This design was run with a modified .lib file in place of the original IHP SG13G2 PDK's. Gate delays, capacitances and power were changed (see the excerpt below), so these are not the results of the original IHP SG13G2. The PDK's .lef, .gds and wire RC files are unchanged.

===== src/rtl/arb_pkg.sv =====
// Shared types and helpers for the round-robin quantum arbiter.
package arb_pkg;

    typedef enum logic [1:0] {IDLE, GRANT, RELEASE} arb_state_t;

    function automatic int rr_next(input int idx, input int n);
        return (idx + 1 >= n) ? 0 : idx + 1;
    endfunction

endpackage


===== src/rtl/rr_pick.sv =====
// Cyclic first-set-bit picker: scans req&mask starting at ptr, wrapping at N-1 -> 0.
module rr_pick #(
    parameter int N     = 3,
    parameter int IDX_W = (N > 1) ? $clog2(N) : 1
) (
    input  logic [N-1:0]     req,
    input  logic [IDX_W-1:0] ptr,
    input  logic [N-1:0]     mask,
    output logic             valid,
    output logic [IDX_W-1:0] idx
);

    logic [N-1:0] cand;
    assign cand = req & mask;

    // Wrapped candidates (below ptr) are written first so any candidate at or above ptr
    // overrides them; within each group the descending scan leaves the lowest index.
    always_comb begin
        valid = 1'b0;
        idx   = '0;
        for (int i = N - 1; i >= 0; i--) begin
            if (cand[i] && (IDX_W'(i) < ptr)) begin
                valid = 1'b1;
                idx   = IDX_W'(i);
            end
        end
        for (int i = N - 1; i >= 0; i--) begin
            if (cand[i] && (IDX_W'(i) >= ptr)) begin
                valid = 1'b1;
                idx   = IDX_W'(i);
            end
        end
    end

endmodule


===== src/rtl/rr_quantum_arbiter.sv =====
// Round-robin arbiter with a hold quantum: owners keep the grant while requesting,
// but are preempted after QUANTUM granted cycles when someone else is waiting.
module rr_quantum_arbiter
    import arb_pkg::*;
#(
    parameter  int N       = 3,
    parameter  int QUANTUM = 8,
    localparam int IDX_W   = (N > 1) ? $clog2(N) : 1,
    localparam int CNT_W   = (QUANTUM > 0) ? $clog2(QUANTUM + 1) : 1
) (
    input  logic             clk,
    input  logic             reset,
    input  logic [N-1:0]     r,
    output logic [N-1:0]     g,
    output logic             busy,
    output logic [IDX_W-1:0] owner,
    output logic             preempt
);

    arb_state_t       state_q, state_n;
    logic [IDX_W-1:0] ptr_q, ptr_n, owner_n, owner_nxt, pick_ptr, pick_idx;
    logic [CNT_W-1:0] cnt_q, cnt_n;
    logic [N-1:0]     g_n, owner_oh, pick_mask;
    logic             preempt_n, pick_valid, in_grant;

    assign in_grant  = (state_q == GRANT);
    assign owner_oh  = N'(1) << owner;
    assign owner_nxt = IDX_W'(rr_next(int'(owner), N));

    // One picker serves both the free-state arbitration and the owner handover.
    assign pick_ptr  = in_grant ? owner_nxt : ptr_q;
    assign pick_mask = in_grant ? ~owner_oh : '1;

    rr_pick #(.N(N), .IDX_W(IDX_W)) u_pick (
        .req   (r),
        .ptr   (pick_ptr),
        .mask  (pick_mask),
        .valid (pick_valid),
        .idx   (pick_idx)
    );

    always_comb begin
        state_n   = state_q;
        ptr_n     = ptr_q;
        cnt_n     = cnt_q;
        owner_n   = owner;
        g_n       = g;
        preempt_n = 1'b0;
        case (state_q)
            IDLE, RELEASE: begin
                if (pick_valid) begin
                    state_n = GRANT;
                    owner_n = pick_idx;
                    g_n     = N'(1) << pick_idx;
                    cnt_n   = CNT_W'(1);
                end else begin
                    state_n = IDLE;
                    g_n     = '0;
                end
            end
            GRANT: begin
                if (!(|(r & owner_oh))) begin
                    ptr_n = owner_nxt;
                    if (pick_valid) begin
                        owner_n = pick_idx;
                        g_n     = N'(1) << pick_idx;
                        cnt_n   = CNT_W'(1);
                    end else begin
                        state_n = IDLE;
                        g_n     = '0;
                    end
                end else if (QUANTUM != 0 && cnt_q == CNT_W'(QUANTUM) && (|(r & ~owner_oh))) begin
                    state_n   = RELEASE;
                    g_n       = '0;
                    ptr_n     = owner_nxt;
                    preempt_n = 1'b1;
                end else if (QUANTUM != 0 && cnt_q < CNT_W'(QUANTUM)) begin
                    cnt_n = cnt_q + CNT_W'(1);
                end
            end
            default: begin
                state_n = IDLE;
                g_n     = '0;
            end
        endcase
    end

    always_ff @(posedge clk or posedge reset) begin
        if (reset) begin
            state_q <= IDLE;
            ptr_q   <= '0;
            cnt_q   <= '0;
            owner   <= '0;
            g       <= '0;
            busy    <= 1'b0;
            preempt <= 1'b0;
        end else begin
            state_q <= state_n;
            ptr_q   <= ptr_n;
            cnt_q   <= cnt_n;
            owner   <= owner_n;
            g       <= g_n;
            busy    <= |g_n;
            preempt <= preempt_n;
        end
    end

endmodule


===== config.mk =====
export PLATFORM = ihp-sg13g2
export DESIGN_NAME = rr_quantum_arbiter
export DESIGN_NICKNAME = d
export VERILOG_FILES = /design/src/rtl/arb_pkg.sv /design/src/rtl/rr_pick.sv /design/src/rtl/rr_quantum_arbiter.sv
export SDC_FILE = /design/constraint.sdc
export NUM_CORES = 1
export LEC_CHECK = 0
export BUFFER_PORTS_ARGS = -buffer_cell sg13g2_buf_2
export CAP_MARGIN = 20
export CORE_ASPECT_RATIO = 1.4
export CORE_MARGIN = 22
export CORE_UTILIZATION = 25
export CTS_CLUSTER_DIAMETER = 50
export CTS_CLUSTER_SIZE = 7
export DETAILED_ROUTE_END_ITERATION = 7
export GPL_TIMING_DRIVEN = 0
export HOLD_SLACK_MARGIN = 0.03
export LIB_FILES = /design/modified/sg13g2_stdcell_typ_1p20V_25C.lib
export PLACE_DENSITY = 0.39
export SLEW_MARGIN = 0
export SYNTH_ARGS = -nofsm -noshare
export SYNTH_HDL_FRONTEND = slang
export SYNTH_SLANG_ARGS = --single-unit
export TNS_END_PERCENT = 10

===== constraint.sdc =====
create_clock -name clk -period 3.1 [get_ports clk]
set_clock_uncertainty 0.15 [all_clocks]
set_input_delay 0.155 -clock clk [delete_from_list [all_inputs] [get_ports clk]]
set_output_delay 0.155 -clock clk [all_outputs]
set_load 0.05 [all_outputs]

===== ihp-sg13g2_excerpts/config.mk =====
# From ihp-sg13g2/config.mk (excerpt)
# The design's config.mk overrides what is set with ?=.
export DONT_USE_CELLS += \
sg13g2_lgcp_1 \
sg13g2_sighold \
sg13g2_slgcp_1 \
sg13g2_dfrbp_2
export IO_PLACER_V ?= Metal2
export IO_PLACER_H ?= Metal3
export MIN_ROUTING_LAYER    ?= Metal2
export MAX_ROUTING_LAYER    ?= Metal5

===== ihp-sg13g2_excerpts/tech.lef =====
# From ihp-sg13g2/lef/sg13g2_tech.lef (excerpt)
LAYER Metal2
  TYPE ROUTING ;
  DIRECTION VERTICAL ;
  PITCH 0.48 ;
  WIDTH 0.20 ;
END Metal2
LAYER Metal3
  TYPE ROUTING ;
  DIRECTION HORIZONTAL ;
  PITCH 0.42 ;
  WIDTH 0.20 ;
END Metal3
LAYER Metal4
  TYPE ROUTING ;
  DIRECTION VERTICAL ;
  PITCH 0.48 ;
  WIDTH 0.20 ;
END Metal4
LAYER Metal5
  TYPE ROUTING ;
  DIRECTION HORIZONTAL ;
  PITCH 0.42 ;
  WIDTH 0.20 ;
END Metal5
# From ihp-sg13g2/lef/sg13g2_stdcell.lef (excerpt)
SITE CoreSite
  CLASS CORE ;
  SIZE 0.48 BY 3.78 ;
END CoreSite

===== ihp-sg13g2_excerpts/setRC.tcl =====
# From ihp-sg13g2/setRC.tcl (excerpt)
# Resistance in kohm and capacitance in pF, per um of wire. Final timing uses extracted values instead.
set_layer_rc -layer Metal2 -resistance 2.53519E-03 -capacitance 1.69121E-04
set_layer_rc -layer Metal3 -resistance 1.54329E-03 -capacitance 1.82832E-04
set_layer_rc -layer Metal4 -resistance 6.31424E-04 -capacitance 1.66454E-04
set_layer_rc -layer Metal5 -resistance 6.84051E-04 -capacitance 8.57431E-05
set_wire_rc -signal -resistance 2.07259E-03 -capacitance 1.73072E-04
set_wire_rc -clock -resistance 2.48603E-03 -capacitance 1.44812E-04

===== ihp-sg13g2_excerpts/modified/cells.lib =====
/* Modified .lib (not the original IHP SG13G2 values) */
/* Excerpt of the modified library that the flow read. Cells: for some kinds of gate, the type with
   the most instances after synthesis of the first run. Some cells of the worst setup path after
   synthesis of the first run are included. Some of that path's arcs have their delay table, with
   only the index points near the path's slews and loads. Where several tables fit an arc's edges,
   the slowest sets its delay; tables that set no delay on this path are left out. Further tables
   are examples, with their first few index points only. Other cells, attributes and tables are
   omitted. */
/* /design/modified/sg13g2_stdcell_typ_1p20V_25C.lib (modified) */
library (sg13g2_stdcell_typ_1p20V_25C) {
  delay_model : table_lookup;
  capacitive_load_unit (1,pf);
  leakage_power_unit : "1pW";
  time_unit : "1ns";
  voltage_unit : "1V";
  nom_voltage : 1.2;
  power_lut_template (POWER_7x7ds1) {
    variable_1 : input_transition_time;
    variable_2 : total_output_net_capacitance;
  }
  lu_table_template (TIMING_DELAY_7x7ds1) {
    variable_1 : input_net_transition;
    variable_2 : total_output_net_capacitance;
  }
  power_lut_template (passive_POWER_7x1ds1) {
    variable_1 : input_transition_time;
  }
  cell (sg13g2_a21o_1) {
    area : 12.7008;
    pin (X) {
      direction : "output";
      function : "((A1*A2)+B1)";
      timing () {
        related_pin : "A2";
        timing_sense : positive_unate;
        timing_type : combinational;
        when : "!B1";
        cell_fall (TIMING_DELAY_7x7ds1) {
          index_1 ("0.0186, 0.0966");
          index_2 ("0.001, 0.0234, 0.039");
          values ( \
            "0.0814479, 0.133677, 0.162983", \
            "0.106761, 0.159523, 0.188779" \
          );
        }
      }
    }
    pin (A1) {
      direction : "input";
      capacitance : 0.00317957;
      rise_capacitance : 0.00317068;
      fall_capacitance : 0.00318847;
    }
    pin (A2) {
      direction : "input";
      capacitance : 0.00328459;
      rise_capacitance : 0.00333613;
      fall_capacitance : 0.00323304;
    }
    pin (B1) {
      direction : "input";
      capacitance : 0.00307901;
      rise_capacitance : 0.00315427;
      fall_capacitance : 0.00300375;
    }
  }
  cell (sg13g2_a21oi_1) {
    area : 9.072;
    cell_leakage_power : 83.5682;
    pin (Y) {
      direction : "output";
      function : "!((A1*A2)+B1)";
    }
    pin (A1) {
      direction : "input";
      capacitance : 0.00352629;
      rise_capacitance : 0.00349353;
      fall_capacitance : 0.00355905;
    }
    pin (A2) {
      direction : "input";
      capacitance : 0.0035679;
      rise_capacitance : 0.00362211;
      fall_capacitance : 0.0035137;
    }
    pin (B1) {
      direction : "input";
      capacitance : 0.0033676;
      rise_capacitance : 0.0034501;
      fall_capacitance : 0.00328511;
    }
  }
  cell (sg13g2_and3_1) {
    area : 12.7008;
    cell_leakage_power : 123.196;
    pin (X) {
      direction : "output";
      function : "(A*B*C)";
      timing () {
        related_pin : "A";
        timing_sense : positive_unate;
        timing_type : combinational;
        cell_rise (TIMING_DELAY_7x7ds1) {
          index_1 ("0.0186, 0.0966");
          index_2 ("0.001, 0.0234");
          values ( \
            "0.0782133, 0.143992", \
            "0.105879, 0.172102" \
          );
        }
      }
    }
    pin (A) {
      direction : "input";
      capacitance : 0.00289072;
      rise_capacitance : 0.0028826;
      fall_capacitance : 0.00289883;
    }
    pin (B) {
      direction : "input";
      capacitance : 0.00286643;
      rise_capacitance : 0.00291444;
      fall_capacitance : 0.00281841;
    }
    pin (C) {
      direction : "input";
      capacitance : 0.00287563;
      rise_capacitance : 0.00293734;
      fall_capacitance : 0.00281392;
    }
  }
  cell (sg13g2_buf_16) {
    area : 45.36;
    pin (X) {
      direction : "output";
      function : "A";
      timing () {
        related_pin : "A";
        timing_sense : positive_unate;
        timing_type : combinational;
        cell_rise (TIMING_DELAY_7x7ds1) {
          index_1 ("0.3294, 0.6408");
          index_2 ("0.001, 0.3744");
          values ( \
            "0.170421, 0.260818", \
            "0.224586, 0.326343" \
          );
        }
      }
    }
    pin (A) {
      direction : "input";
      capacitance : 0.0139809;
      rise_capacitance : 0.0142154;
      fall_capacitance : 0.0137465;
    }
  }
  cell (sg13g2_buf_8) {
    area : 23.5872;
    cell_leakage_power : 464.102;
    pin (X) {
      direction : "output";
      function : "A";
    }
    pin (A) {
      direction : "input";
      capacitance : 0.00702394;
      rise_capacitance : 0.00714126;
      fall_capacitance : 0.00690663;
    }
  }
  cell (sg13g2_dfrbpq_1) {
    area : 48.9888;
    cell_leakage_power : 301.204;
    pin (Q) {
      direction : "output";
      function : "IQ";
      timing () {
        related_pin : "CLK";
        timing_sense : non_unate;
        timing_type : rising_edge;
        cell_rise (TIMING_DELAY_7x7ds1) {
          index_1 ("0.0186, 0.0966");
          index_2 ("0.0234, 0.039, 0.0648");
          values ( \
            "0.303532, 0.362875, 0.461337", \
            "0.355792, 0.415294, 0.513265" \
          );
        }
      }
    }
    pin (CLK) {
      direction : "input";
      capacitance : 0.0025758;
      rise_capacitance : 0.0027615;
      fall_capacitance : 0.00235916;
      internal_power () {
        rise_power (passive_POWER_7x1ds1) {
          index_1 ("0.0186, 0.0966");
          values ( \
            "0.0130352, 0.0125794" \
          );
        }
      }
    }
    pin (D) {
      direction : "input";
      capacitance : 0.00132025;
      rise_capacitance : 0.00131086;
      fall_capacitance : 0.00132964;
    }
    pin (RESET_B) {
      direction : "input";
      capacitance : 0.00473059;
      rise_capacitance : 0.00473983;
      fall_capacitance : 0.00472289;
    }
    ff (IQ,IQN) {
      clear : "RESET_B'";
      clocked_on : "CLK";
      next_state : "D";
    }
  }
  cell (sg13g2_inv_1) {
    area : 5.4432;
    cell_leakage_power : 61.7431;
    pin (Y) {
      direction : "output";
      function : "!(A)";
      timing () {
        related_pin : "A";
        timing_sense : negative_unate;
        timing_type : combinational;
        cell_rise (TIMING_DELAY_7x7ds1) {
          index_1 ("0.0186, 0.0966");
          index_2 ("0.001, 0.0234");
          values ( \
            "0.024472, 0.101027", \
            "0.0474017, 0.151581" \
          );
        }
      }
    }
    pin (A) {
      direction : "input";
      capacitance : 0.00301082;
      rise_capacitance : 0.00306516;
      fall_capacitance : 0.0029565;
    }
  }
  cell (sg13g2_mux2_1) {
    area : 18.144;
    cell_leakage_power : 118.243;
    pin (X) {
      direction : "output";
      function : "(!S*A0)+(S*A1)";
      timing () {
        related_pin : "S";
        timing_sense : negative_unate;
        timing_type : combinational;
        when : "(A0 * !A1)";
        cell_fall (TIMING_DELAY_7x7ds1) {
          index_1 ("0.0186, 0.0966");
          index_2 ("0.001, 0.0234");
          values ( \
            "0.146923, 0.216965", \
            "0.182312, 0.252277" \
          );
        }
      }
    }
    pin (A0) {
      direction : "input";
      capacitance : 0.00300299;
      rise_capacitance : 0.00304885;
      fall_capacitance : 0.00295713;
    }
    pin (A1) {
      direction : "input";
      capacitance : 0.00311538;
      rise_capacitance : 0.00316105;
      fall_capacitance : 0.00306971;
    }
    pin (S) {
      direction : "input";
      capacitance : 0.00545433;
      rise_capacitance : 0.00550432;
      fall_capacitance : 0.00540435;
    }
  }
  cell (sg13g2_mux2_2) {
    area : 19.9584;
    pin (X) {
      direction : "output";
      function : "(!S*A0)+(S*A1)";
      timing () {
        related_pin : "A0";
        timing_sense : positive_unate;
        timing_type : combinational;
        cell_fall (TIMING_DELAY_7x7ds1) {
          index_1 ("0.0186, 0.0966");
          index_2 ("0.001, 0.0468");
          values ( \
            "0.124385, 0.217954", \
            "0.159629, 0.253441" \
          );
        }
      }
    }
    pin (A0) {
      direction : "input";
      capacitance : 0.00299385;
      rise_capacitance : 0.00303647;
      fall_capacitance : 0.00295121;
    }
    pin (A1) {
      direction : "input";
      capacitance : 0.00310529;
      rise_capacitance : 0.00314807;
      fall_capacitance : 0.00306251;
    }
    pin (S) {
      direction : "input";
      capacitance : 0.00544555;
      rise_capacitance : 0.00549569;
      fall_capacitance : 0.00539541;
    }
  }
  cell (sg13g2_nand2b_1) {
    area : 9.072;
    cell_leakage_power : 83.6017;
    pin (Y) {
      direction : "output";
      function : "!(!A_N*B)";
      timing () {
        related_pin : "A_N";
        timing_sense : positive_unate;
        timing_type : combinational;
        cell_rise (TIMING_DELAY_7x7ds1) {
          index_1 ("0.0186, 0.0966, 0.174");
          index_2 ("0.001, 0.0234, 0.039");
          values ( \
            "0.0437555, 0.0987529, 0.135311", \
            "0.0717705, 0.127247, 0.163962", \
            "0.089439, 0.145423, 0.18208" \
          );
        }
      }
    }
    pin (A_N) {
      direction : "input";
      capacitance : 0.00235429;
      rise_capacitance : 0.00238571;
      fall_capacitance : 0.00232287;
    }
    pin (B) {
      direction : "input";
      capacitance : 0.00317664;
      rise_capacitance : 0.0033009;
      fall_capacitance : 0.00305239;
    }
  }
  cell (sg13g2_nor2b_1) {
    area : 9.072;
    cell_leakage_power : 80.76;
    pin (Y) {
      direction : "output";
      function : "!(A+!B_N)";
      timing () {
        related_pin : "A";
        timing_sense : negative_unate;
        timing_type : combinational;
        cell_rise (TIMING_DELAY_7x7ds1) {
          index_1 ("0.0186, 0.0966, 0.174");
          index_2 ("0.001, 0.0234, 0.039");
          values ( \
            "0.0279044, 0.13279, 0.204022", \
            "0.0460207, 0.160654, 0.231978", \
            "0.0557869, 0.187074, 0.259522" \
          );
        }
      }
      internal_power () {
        related_pin : "B_N";
        rise_power (POWER_7x7ds1) {
          index_1 ("0.0186, 0.0966, 0.174");
          index_2 ("0.001, 0.0234, 0.039");
          values ( \
            "0.00406023, 0.00421588, 0.00420476", \
            "0.00396752, 0.00416674, 0.00425392", \
            "0.00393649, 0.00411947, 0.00412582" \
          );
        }
      }
    }
    pin (A) {
      direction : "input";
      capacitance : 0.00312812;
      rise_capacitance : 0.0032072;
      fall_capacitance : 0.00304905;
    }
    pin (B_N) {
      direction : "input";
      capacitance : 0.00242455;
      rise_capacitance : 0.00245686;
      fall_capacitance : 0.00239224;
    }
  }
  cell (sg13g2_o21ai_1) {
    area : 9.072;
    cell_leakage_power : 98.7792;
    pin (Y) {
      direction : "output";
      function : "!((A1+A2)*B1)";
      timing () {
        related_pin : "A1";
        timing_sense : negative_unate;
        timing_type : combinational;
        cell_rise (TIMING_DELAY_7x7ds1) {
          index_1 ("0.0186, 0.0966, 0.174");
          index_2 ("0.001, 0.0234, 0.039");
          values ( \
            "0.0875624, 0.292951, 0.433589", \
            "0.124906, 0.335402, 0.47641", \
            "0.149188, 0.371732, 0.513257" \
          );
        }
      }
      internal_power () {
        related_pin : "B1";
        rise_power (POWER_7x7ds1) {
          index_1 ("0.0186, 0.0966, 0.174");
          index_2 ("0.001, 0.0234");
          values ( \
            "0.00131187, 0.00170969", \
            "0.00119306, 0.00152686", \
            "0.00130792, 0.0014148" \
          );
        }
      }
    }
    pin (A1) {
      direction : "input";
      capacitance : 0.00377614;
      rise_capacitance : 0.00387988;
      fall_capacitance : 0.00367239;
    }
    pin (A2) {
      direction : "input";
      capacitance : 0.00374147;
      rise_capacitance : 0.00395084;
      fall_capacitance : 0.0035321;
    }
    pin (B1) {
      direction : "input";
      capacitance : 0.00359479;
      rise_capacitance : 0.00369557;
      fall_capacitance : 0.003494;
    }
  }
  cell (sg13g2_or4_1) {
    area : 14.5152;
    cell_leakage_power : 132.797;
    pin (X) {
      direction : "output";
      function : "(A+B+C+D)";
      timing () {
        related_pin : "B";
        timing_sense : positive_unate;
        timing_type : combinational;
        cell_fall (TIMING_DELAY_7x7ds1) {
          index_1 ("0.0186, 0.0966, 0.174");
          index_2 ("0.001, 0.0234");
          values ( \
            "0.221216, 0.327275", \
            "0.253578, 0.359828", \
            "0.277742, 0.384736" \
          );
        }
      }
    }
    pin (A) {
      direction : "input";
      capacitance : 0.00307954;
      rise_capacitance : 0.00309521;
      fall_capacitance : 0.00306387;
    }
    pin (B) {
      direction : "input";
      capacitance : 0.00297161;
      rise_capacitance : 0.00301338;
      fall_capacitance : 0.00292985;
    }
    pin (C) {
      direction : "input";
      capacitance : 0.00293262;
      rise_capacitance : 0.00299329;
      fall_capacitance : 0.00287197;
    }
    pin (D) {
      direction : "input";
      capacitance : 0.00283493;
      rise_capacitance : 0.00295902;
      fall_capacitance : 0.00271083;
    }
  }
  cell (sg13g2_xnor2_1) {
    area : 14.5152;
    cell_leakage_power : 151.918;
    pin (Y) {
      direction : "output";
      function : "!(A^B)";
      timing () {
        related_pin : "A";
        timing_sense : non_unate;
        timing_type : combinational;
        cell_rise (TIMING_DELAY_7x7ds1) {
          index_1 ("0.0186, 0.0966");
          index_2 ("0.001, 0.0234, 0.039");
          values ( \
            "0.0478686, 0.164045, 0.243185", \
            "0.0721053, 0.192353, 0.271814" \
          );
        }
      }
    }
    pin (A) {
      direction : "input";
      capacitance : 0.00562179;
      rise_capacitance : 0.00565498;
      fall_capacitance : 0.0055886;
    }
    pin (B) {
      direction : "input";
      capacitance : 0.00508831;
      rise_capacitance : 0.00510961;
      fall_capacitance : 0.00506701;
    }
  }
}

# results with the modified .lib
---- The excerpt's cells in the synthesized netlist of the first run ----
instances and area
  cell type                      number  area of all instances (µm²)
  dfrbpq_1                       15      734.8
  o21ai_1                        13      117.9
  nor2b_1                        9       81.6
  inv_1                          9       49.0
  nand2b_1                       8       72.6
  a21oi_1                        7       63.5
  mux2_1                         4       72.6
  buf_8                          3       70.8
  or4_1                          3       43.5
  a21o_1                         3       38.1
  mux2_2                         2       39.9
  xnor2_1                        2       29.0
  buf_16                         1       45.4
  and3_1                         1       12.7
  types not in the excerpt (12)  29      255.8
  all cells                      109     1727.2

---- Worst setup path after synthesis of the first run, arc by arc ----
No wires, ideal clock.
start of the path
  path type ............................... register to register
  clock arrival at the launching flip-flop .. 0.0000 ns
arcs
  cell type  timing arc  transitions   input transition (ns)  fanout  output load (pF)  arc delay (ns)
  dfrbpq_1   CLK -> Q    rise -> rise  0.0000                 2       0.0642            0.4467
  buf_16     A -> X      rise -> rise  0.3654                 10      0.0336            0.1847
  mux2_1     S -> X      rise -> fall  0.0425                 1       0.0030            0.1639
  mux2_2     A0 -> X     fall -> fall  0.0374                 6       0.0179            0.1674
  or4_1      B -> X      fall -> fall  0.0624                 2       0.0102            0.2832
  a21o_1     A2 -> X     fall -> fall  0.0796                 4       0.0133            0.1301
  a21o_1     A2 -> X     fall -> fall  0.0466                 1       0.0013            0.0913
end of the path
  arrival time ............................ 1.4672 ns
  required time ........................... 2.7892 ns
  slack ................................... 1.3220 ns

# results with the modified .lib
==> results of run 1 <==
==> layout make-up <==
class	count	area, um2
fill	465	4710
buffer	6	131
clock inverter	1	5.44
sequential	15	735
clock buffer	5	72.6
inverter	9	49.0
timing repair buffer	13	111
multi-input combinational	79	813
==> metrics by stage <==
step                      total power [mW]  utilization [%]
after floorplan                      0.744                -
after global routing                 0.967             28.9
after global placement               0.824             27.3
after CTS                            0.927             28.9
final                                0.918             28.9
after detailed placement             0.831             27.8
==> Yosys cell counts (all sizes together), types with 2 or more instances <==
cell    count  area share [%]
dfrbpq     15              43
o21ai      13             6.8
inv         9             2.8
nor2b       9             4.7
a21oi       8             4.5
nand2b      8             4.2
buf         6             7.6
mux2        6             6.5
nand2       6             2.5
nor2        6             2.5
a21o        3             2.2
nor3        3             1.6
or2         3             1.7
or4         3             2.5
a22oi       2             1.3
nand3       2             1.1
nand4       2             1.3
xnor2       2             1.7
==> power groups by stage <==
stage	combinational, mW	clock (mW)	sequential (mW)
floorplan	0.242	0	0.503
global placement	0.364	0	0.459
detailed placement	0.370	0	0.460
CTS	0.372	0.0980	0.457
global route	0.400	0.104	0.463
finish	0.367	0.0958	0.456
==> layer usage <==
metal   GRT usage [%]  vias up  routed length (um)
Metal5              0        -                   0
Metal3           4.54        2                1370
Metal4              0        0                   6
Metal1              -      419                   -
Metal2           7.48      338                1790
==> worst paths after layout <==
check	startpoint	end	slack, ns	depth (start not counted)
worst max register to register	owner[0]$_DFFE_PP0P_	owner[0]$_DFFE_PP0P_	1.23	7
worst min register to register	g[1]$_DFF_PP0_	g[1]$_DFF_PP0_	0.24	1
worst max-delay path	owner[0]$_DFFE_PP0P_	owner[0]$_DFFE_PP0P_	1.23	7
max in group asynchronous	reset	busy$_DFF_PP0_	2.39	3
min in group asynchronous	reset	g[2]$_DFF_PP0_	0.33	3
worst min-delay path	r[2]	cnt_q[3]$_DFFE_PP0P_	0.07	4
==> flip-flops by register name (all words and copies together), names as in the netlist <==
register / flops
busy: 1
cnt_q: 4
ptr_q: 2
state_q: 2
preempt: 1
g: 3
owner: 2
==> worst max-delay path, stage by stage (launching register included) <==
cell and delay, ns:
dfrbpq_1 0.29, buf_16 0.11, buf_1 0.19, mux2_1 0.22
mux2_2 0.19, or4_1 0.30, a21o_1 0.16, a21o_1 0.10
==> kinds of logic (layout without fill, tap and decap cells) <==
logic type,Yosys count,in the layout,share of synthesized area [%]
buf+inv,15,34,10.4
mux,6,6,6.51
flops,15,15,42.5
xor+xnor,2,2,1.68
simple gates,45,45,24.1
compound gates,26,26,14.8
==> run summary, run 1 <==
Status: finished, final reports clean
Dpl cell area: 1840 um2
Nets@finish: 134
# DRC: 0
Switch Pwr: 0.293 mW
Hold_buf cts: 0
Initial antenna violation count: 0
Max Freq: 534 MHz
Initial Utilization: 26.1%
Worst slack, placed: 1.23 ns
Leak: 190 nW
Main flop type after synthesis: dfrbpq_1
Hold slack: 0.0655 ns
CORE AREA: 6620 um2
Total clock buffers created by CTS: 5
DRT iter0 DRCs: 29
Initial DRT Pass Iterations: 4
Final Hold Fails: 0
Non-filler instance count after layout: 128
CP max FO: 8
Routed WL per cell: 24.8 um
WS Path Type: flop to flop
#FFs+latches synth: 15
Commonest non-fill, non-tap cell in the layout: dfrbpq_1
# Taps: 0
Die area: 16,300 um2
Die Width: 114 um
Yosys warns: 1
Leading cell types in the layout, fill and taps excluded: dfrbpq_1 (15), o21ai_1 (13), inv_1 (10), nor2b_1 (9), buf_2 (9)
DP HPWL: 2500 um
GR Util All Layers: 2.92%
Clock power share: 10.4%
Total gr overflow: 0
RePlAce Congestion: 0.480
Reg power frac: 49.6%
Crit path DAT: 1.77 ns
Max cap viols: 0
Synth Cell Area: 1730 um2
PD cells: 479 nW/um2
Crit path time final: 1.87 ns
Finished layout cell area: 1920 um2
Register area share after synthesis: 42.5%
Synth unique cells: 26
Worst slew pin tran: 0.281 ns
# rows: 25
Die H: 142 um
Avg Vias per Cell: 5.93
P&R area growth vs syn: 10.9%
CTS tree: done
WL final: 3170 um
Max H-tree Level: 2
Share of layout cells above drive strength 1: 17.2%
Longest Clk Path Bufs: 2
CP Capture Type: flop
Fin crit share: 60.4%
Startpoint Class: flop
Unrepaired setup endpoints after global routing: false
Max_slew headroom: 88.8%
Pins over their fanout limit: 0
Sw Share: 31.9%
Sink Count: 15
Worst VDD drop: 4.31 mV
# resized after CTS: 0
Worst hold path class: input pin to flop
Setup tns final: 0 ns
First-pass GRT wire length: 4890 um
CP Data Required Time: 3.00 ns
Syn nets: 114
Clk pin slew, worst setup/hold paths: 0.04 ns
Syn Area/Cell: 15.8 um2
Latest clock arrival within the worst-skew pair: 0.20 ns
Internal: 0.626 mW
Post-route ant nets: 0
Postcts setup bufs: 0
Setup Viol. Count Final: 0
I/O pin cnt: 12
Ant. Diodes: 0
Setup WS post-layout: 1.23 ns
Post-Synthesis Cells: 109
Root Buffer: buf_4
Largest net degree at the start of global routing: 9
Max-slew violation count: 0
Vias in the first global route: 779
DP Cell Count: 122
I/O Buffers: 9
Combinational share of power: 39.9%
Routed via count: 759
(Power assumes the default switching activity.)
==> run 2: changes to the inputs <==
--- a/config.mk
+++ b/config.mk
@@ -16,7 +16,7 @@
 export GPL_TIMING_DRIVEN = 0
 export HOLD_SLACK_MARGIN = 0.03
 export LIB_FILES = /design/modified/sg13g2_stdcell_typ_1p20V_25C.lib
-export PLACE_DENSITY = 0.39
+export PLACE_DENSITY = 0.41
 export SLEW_MARGIN = 0
 export SYNTH_ARGS = -nofsm -noshare
 export SYNTH_HDL_FRONTEND = slang
==> constraint.sdc (replaced) <==
create_clock -name clk -period 1.7 [get_ports clk]
set_clock_uncertainty 0.15 [all_clocks]
set_input_delay 0.085 -clock clk [delete_from_list [all_inputs] [get_ports clk]]
set_output_delay 0.085 -clock clk [all_outputs]
set_load 0.05 [all_outputs]
# results with the modified .lib
==> run 2 against run 1 <==
Compared with the run above: power is 89% higher; setup slack got worse by 1.2 ns; register-to-register slack worse by 1.2 ns; count of clock-buffer cells in the layout increased by 2; global-route usage stayed put; first-iteration DRC count grew 41%; non-clock buffer count rose by 6; critical endpoint unchanged; highest routed layer unchanged.
==> run summary, run 2 (synthesis results as in run 1) <==
Status: finished, final reports clean
Nets@finish: 140
Die area: 16,300 um2
Largest net degree at the start of global routing: 9
PD cells: 859 nW/um2
Pins over their fanout limit: 0
Root Buffer: buf_4
Initial Utilization: 26.1%
Max cap viols: 0
Vias in the first global route: 809
CP max FO: 8
Longest Clk Path Bufs: 2
CORE AREA: 6620 um2
Die H: 142 um
Fin crit share: 95.6%
Worst slew pin tran: 0.275 ns
Commonest non-fill, non-tap cell in the layout: dfrbpq_1
Max reg flops: 4
P&R area growth vs syn: 16.8%
I/O pin cnt: 12
Avg Vias per Cell: 5.87
Multi-input gate area: 815 um2
Initial antenna violation count: 0
I/O Buffers: 9
DP HPWL: 2480 um
Top reg by flops: cnt_q
Leading cell types in the layout, fill and taps excluded: dfrbpq_1 (14), o21ai_1 (13), buf_2 (12), inv_1 (10), nor2b_1 (9)
Max-slew violation count: 0
DRT iter0 DRCs: 41
CTS tree: done
Largest registers: cnt_q: 4 flops, g: 3 flops
Sequential cell area: 737 um2
Total clock buffers created by CTS: 5
Max_slew headroom: 89.0%
Crit path time final: 1.63 ns
Latest clock arrival within the worst-skew pair: 0.20 ns
Max H-tree Level: 2
Setup WS post-layout: 0.0748 ns
Ant. Diodes: 0
Die Width: 114 um
Fill cells: 464
WL final: 3150 um
# rows: 25
CP Capture Type: flop
Share of layout cells above drive strength 1: 20.6%
Routed WL per cell: 23.2 um
Non-filler instance count after layout: 136
CP Data Required Time: 1.60 ns
Worst hold path class: input pin to flop
Total gr overflow: 0
Final Hold Fails: 0
# DRC: 0
GR Util All Layers: 2.92%
Power Total: 1.73 mW
First-pass GRT wire length: 4990 um
Max Freq: 615 MHz
Initial DRT Pass Iterations: 4
Startpoint Class: flop
Clk pin slew, worst setup/hold paths: 0.04 ns
DP Cell Count: 122
WS Path Type: flop to flop
Routed via count: 798
Setup Viol. Count Final: 0
Hold slack: 0.150 ns
RePlAce Congestion: 0.475
Crit path DAT: 1.52 ns
Post-route ant nets: 0
Leak: 187 nW
Worst VDD drop: 10.8 mV
Worst slack, placed: -0.130 ns
Sink Count: 15
# Taps: 0
## run 2: path summary, 6_finish.rpt
kind	startpoint	to	slack, ns	depth (start not counted)
max	owner[0]$_DFFE_PP0P_	owner[0]$_DFFE_PP0P_	0.07	7
min reg2reg	g[1]$_DFF_PP0_	g[1]$_DFF_PP0_	0.24	1
max in group asynchronous	reset	busy$_DFF_PP0_	1.04	3
min	r[0]	g[2]$_DFF_PP0_	0.15	5
max reg2reg	owner[0]$_DFFE_PP0P_	owner[0]$_DFFE_PP0P_	0.07	7
min in group asynchronous	reset	g[2]$_DFF_PP0_	0.25	3
## run 2: metrics by stage
stage                     cell area [um2]  utilization (%)  setup TNS (ns)
after floorplan                      1730                -               0
after global placement               1810             27.3               0
after detailed placement             1840             27.8          -0.920
after CTS                            1980             29.9               0
after global routing                 2020             30.5         -0.0112
final                                2020             30.5               0
## run 2: repair_timing
action	4_1_cts	5_1_grt
cloned	0	0
resized for setup	3	2
setup endpoints to repair	11	8
pin swaps	3	2
setup buffers	1	3
endpoints found under the hold margin	3	0
hold buffers	2	0
## run 2: layout make-up
cell class	instances	area share [%]
Multi-Input combinational cell	79	40.4
Sequential cell	15	36.5
Timing Repair Buffer	19	9.62
Buffer	6	6.47
Clock buffer	7	4.32
Inverter	9	2.43
Clock inverter	1	0.270
## run 2: routing by layer
metal   global-route usage, %  wire [um]
Metal2                   7.93       1790
Metal3                   4.19       1340
Metal4                      0         22
Metal5                      0          0
## run 2: power by group
part / switching, mW / total, mW / internal (mW)
clock network: 0.0849 / 0.191 / 0.106
logic: 0.393 / 0.710 / 0.318
registers: 0.0660 / 0.832 / 0.766
## run 2: critical path, stage by stage, from the launching register on
cell      delay [ns]
dfrbpq_2        0.28
buf_16          0.09
buf_8           0.08
mux2_1          0.16
mux2_2          0.16
or4_1           0.29
a21o_2          0.16
a21o_1          0.10
==> run 3: changes to the inputs <==
--- a/config.mk
+++ b/config.mk
@@ -7,16 +7,16 @@
 export LEC_CHECK = 0
 export BUFFER_PORTS_ARGS = -buffer_cell sg13g2_buf_2
 export CAP_MARGIN = 20
-export CORE_ASPECT_RATIO = 1.4
-export CORE_MARGIN = 22
-export CORE_UTILIZATION = 25
+export CORE_AREA = 22 22 85 88
+export CTS_BUF_LIST = sg13g2_buf_4 sg13g2_buf_8
 export CTS_CLUSTER_DIAMETER = 50
 export CTS_CLUSTER_SIZE = 7
 export DETAILED_ROUTE_END_ITERATION = 7
+export DIE_AREA = 0 0 107 110
 export GPL_TIMING_DRIVEN = 0
 export HOLD_SLACK_MARGIN = 0.03
 export LIB_FILES = /design/modified/sg13g2_stdcell_typ_1p20V_25C.lib
-export PLACE_DENSITY = 0.41
+export PLACE_DENSITY = 0.65
 export SLEW_MARGIN = 0
 export SYNTH_ARGS = -nofsm -noshare
 export SYNTH_HDL_FRONTEND = slang
# results with the modified .lib
==> run 3 against run 2 <==
Compared with the run above: cell area rose by 0.54%; non-clock buffer count increased by 2; routed wire length down 8.8%; sequential share of layout area fell by 0.20 points; die area shrank 28%; core utilization is 20 points higher; first-iteration DRC count rose by 37%; largest power group unchanged; highest routed layer unchanged.
==> run summary, run 3 (synthesis results as in run 1) <==
Crit path launch: owner[0]$_DFFE_PP0P_
Ant. Diodes: 0
Latest clock arrival within the worst-skew pair: 0.20 ns
Largest registers: cnt_q: 4 flops, g: 3 flops
Initial antenna violation count: 0
P&R area growth vs syn: 17.4%
Post-route ant nets: 0
Largest net degree at the start of global routing: 9
Die H: 110 um
Startpoint Class: flop
Avg Vias per Cell: 5.83
Max Freq: 611 MHz
Worst VDD drop: 2.32 mV
Routed via count: 804
# rows: 17
Status: finished, final reports clean
Worst hold path class: input pin to flop
Power Total: 1.72 mW
I/O Buffers: 9
RR Startpoint: owner[0]$_DFFE_PP0P_
CP Data Required Time: 1.59 ns
Final Hold Fails: 0
Setup Viol. Count Final: 0
Root Buffer: buf_4
Hold path startpoint: r[0]
Max-slew violation count: 0
Max H-tree Level: 2
Max reg flops: 4
CTS tree: done
I/O pin cnt: 12
Final cell utilization of the core: 50.2%
Pins over their fanout limit: 0
Top reg by flops: cnt_q
Worst slew pin tran: 0.264 ns
Leak: 87.8 nW
Die area: 11,800 um2
CP Capture Type: flop
Fin crit share: 96.2%
Max cap viols: 0
Routed WL per cell: 20.8 um
Commonest non-fill, non-tap cell in the layout: dfrbpq_1
DP HPWL: 2150 um
CORE AREA: 4040 um2
Nets@finish: 142
WS Path Type: flop to flop
Clk pin slew, worst setup/hold paths: 0.04 ns
Longest Clk Path Bufs: 2
Leading cell types in the layout, fill and taps excluded: dfrbpq_1 (14), o21ai_1 (13), inv_1 (12), buf_2 (12), nor2b_1 (9)
Sink Count: 15
WL final: 2880 um
PD cells: 849 nW/um2
CP max FO: 8
Initial DRT Pass Iterations: 4
Worst slack, placed: -0.113 ns
First-pass GRT wire length: 4910 um
Vias in the first global route: 834
Initial Utilization: 42.7%
Max_slew headroom: 89.5%
Fill cells: 240
Crit path DAT: 1.53 ns
Share of layout cells above drive strength 1: 20.3%
Die Width: 107 um
RePlAce Congestion: 0.477
Total clock buffers created by CTS: 5
Hold slack: 0.152 ns
DRT iter0 DRCs: 56
Crit path time final: 1.64 ns
Total gr overflow: 0
Setup WS post-layout: 0.0643 ns
# Taps: 0
# DRC: 0
GR Util All Layers: 3.76%
==> run 3: cell types whose count changed in the layout (fill, tap and decap cells not counted) <==
| cell | delta |
|---|---|
| inv_1 | +2 |
==> run 3: through the flow <==
| stage | setup TNS [ns] | instances | cell area [um2] |
|---|---|---|---|
| 3_3_place_gp | 0 | 118 | 1810 |
| 3_5_place_dp | -0.736 | 122 | 1840 |
| 4_1_cts | 0 | 132 | 1970 |
| 2_1_floorplan | 0 | 109 | 1730 |
| 6_report | 0 | 138 | 2030 |
| 5_1_grt | -0.00988 | 138 | 2030 |
==> run 3: final timing paths <==
| path | depth (start not counted) | slack (ns) | to |
|---|---|---|---|
| max | 8 | 0.06 | state_q[0]$_DFFE_PP0P_ |
| min reg2reg | 2 | 0.24 | cnt_q[3]$_DFFE_PP0P_ |
| min | 5 | 0.15 | g[0]$_DFF_PP0_ |
| max in group asynchronous | 3 | 1.05 | busy$_DFF_PP0_ |
| max reg2reg | 8 | 0.06 | state_q[0]$_DFFE_PP0P_ |
| min in group asynchronous | 3 | 0.27 | g[0]$_DFF_PP0_ |
==> run 3: report_power, final <==
part | internal, mW | switching [mW]
sequential | 0.767 | 0.0656
clock | 0.0969 | 0.0825
combinational | 0.324 | 0.387
total | 1.19 | 0.535
==> run 3: cell type report <==
type	instances	area (um2)	area share, %
plain buffers	6	131	6.44
clock buffers	5	72.6	3.58
clock inverters	3	16.3	0.805
inverters	9	49.0	2.42
multi-input cells	79	815	40.2
flip-flops and latches	15	737	36.3
repair buffers	21	209	10.3
==> run 3: worst max-delay path: stages, from the launching register on <==
cell and delay, ns:
dfrbpq_2 0.28, buf_16 0.09, buf_8 0.08, mux2_1 0.16
mux2_2 0.17, or4_1 0.29, a21o_2 0.15, buf_1 0.08
nand2_1 0.02
==> run 3: per-layer routing <==
| metal | up-vias | share of wire, % | track usage (%) | wire, um |
|---|---|---|---|---|
| Metal5 | - | 0 | 0 | 0 |
| Metal4 | 0 | 2.5 | 0 | 73 |
| Metal3 | 19 | 44 | 6.08 | 1270 |
| Metal2 | 350 | 53 | 9.27 | 1530 |
| Metal1 | 435 | - | - | - |
==> run 3: what timing repair did <==
action	4_1_cts	5_1_grt
hold buffers	2	0
endpoints found under the hold margin	3	0
pin swaps	1	3
gates resized for setup	2	3
setup buffers	0	6
endpoints found under the setup margin	11	9
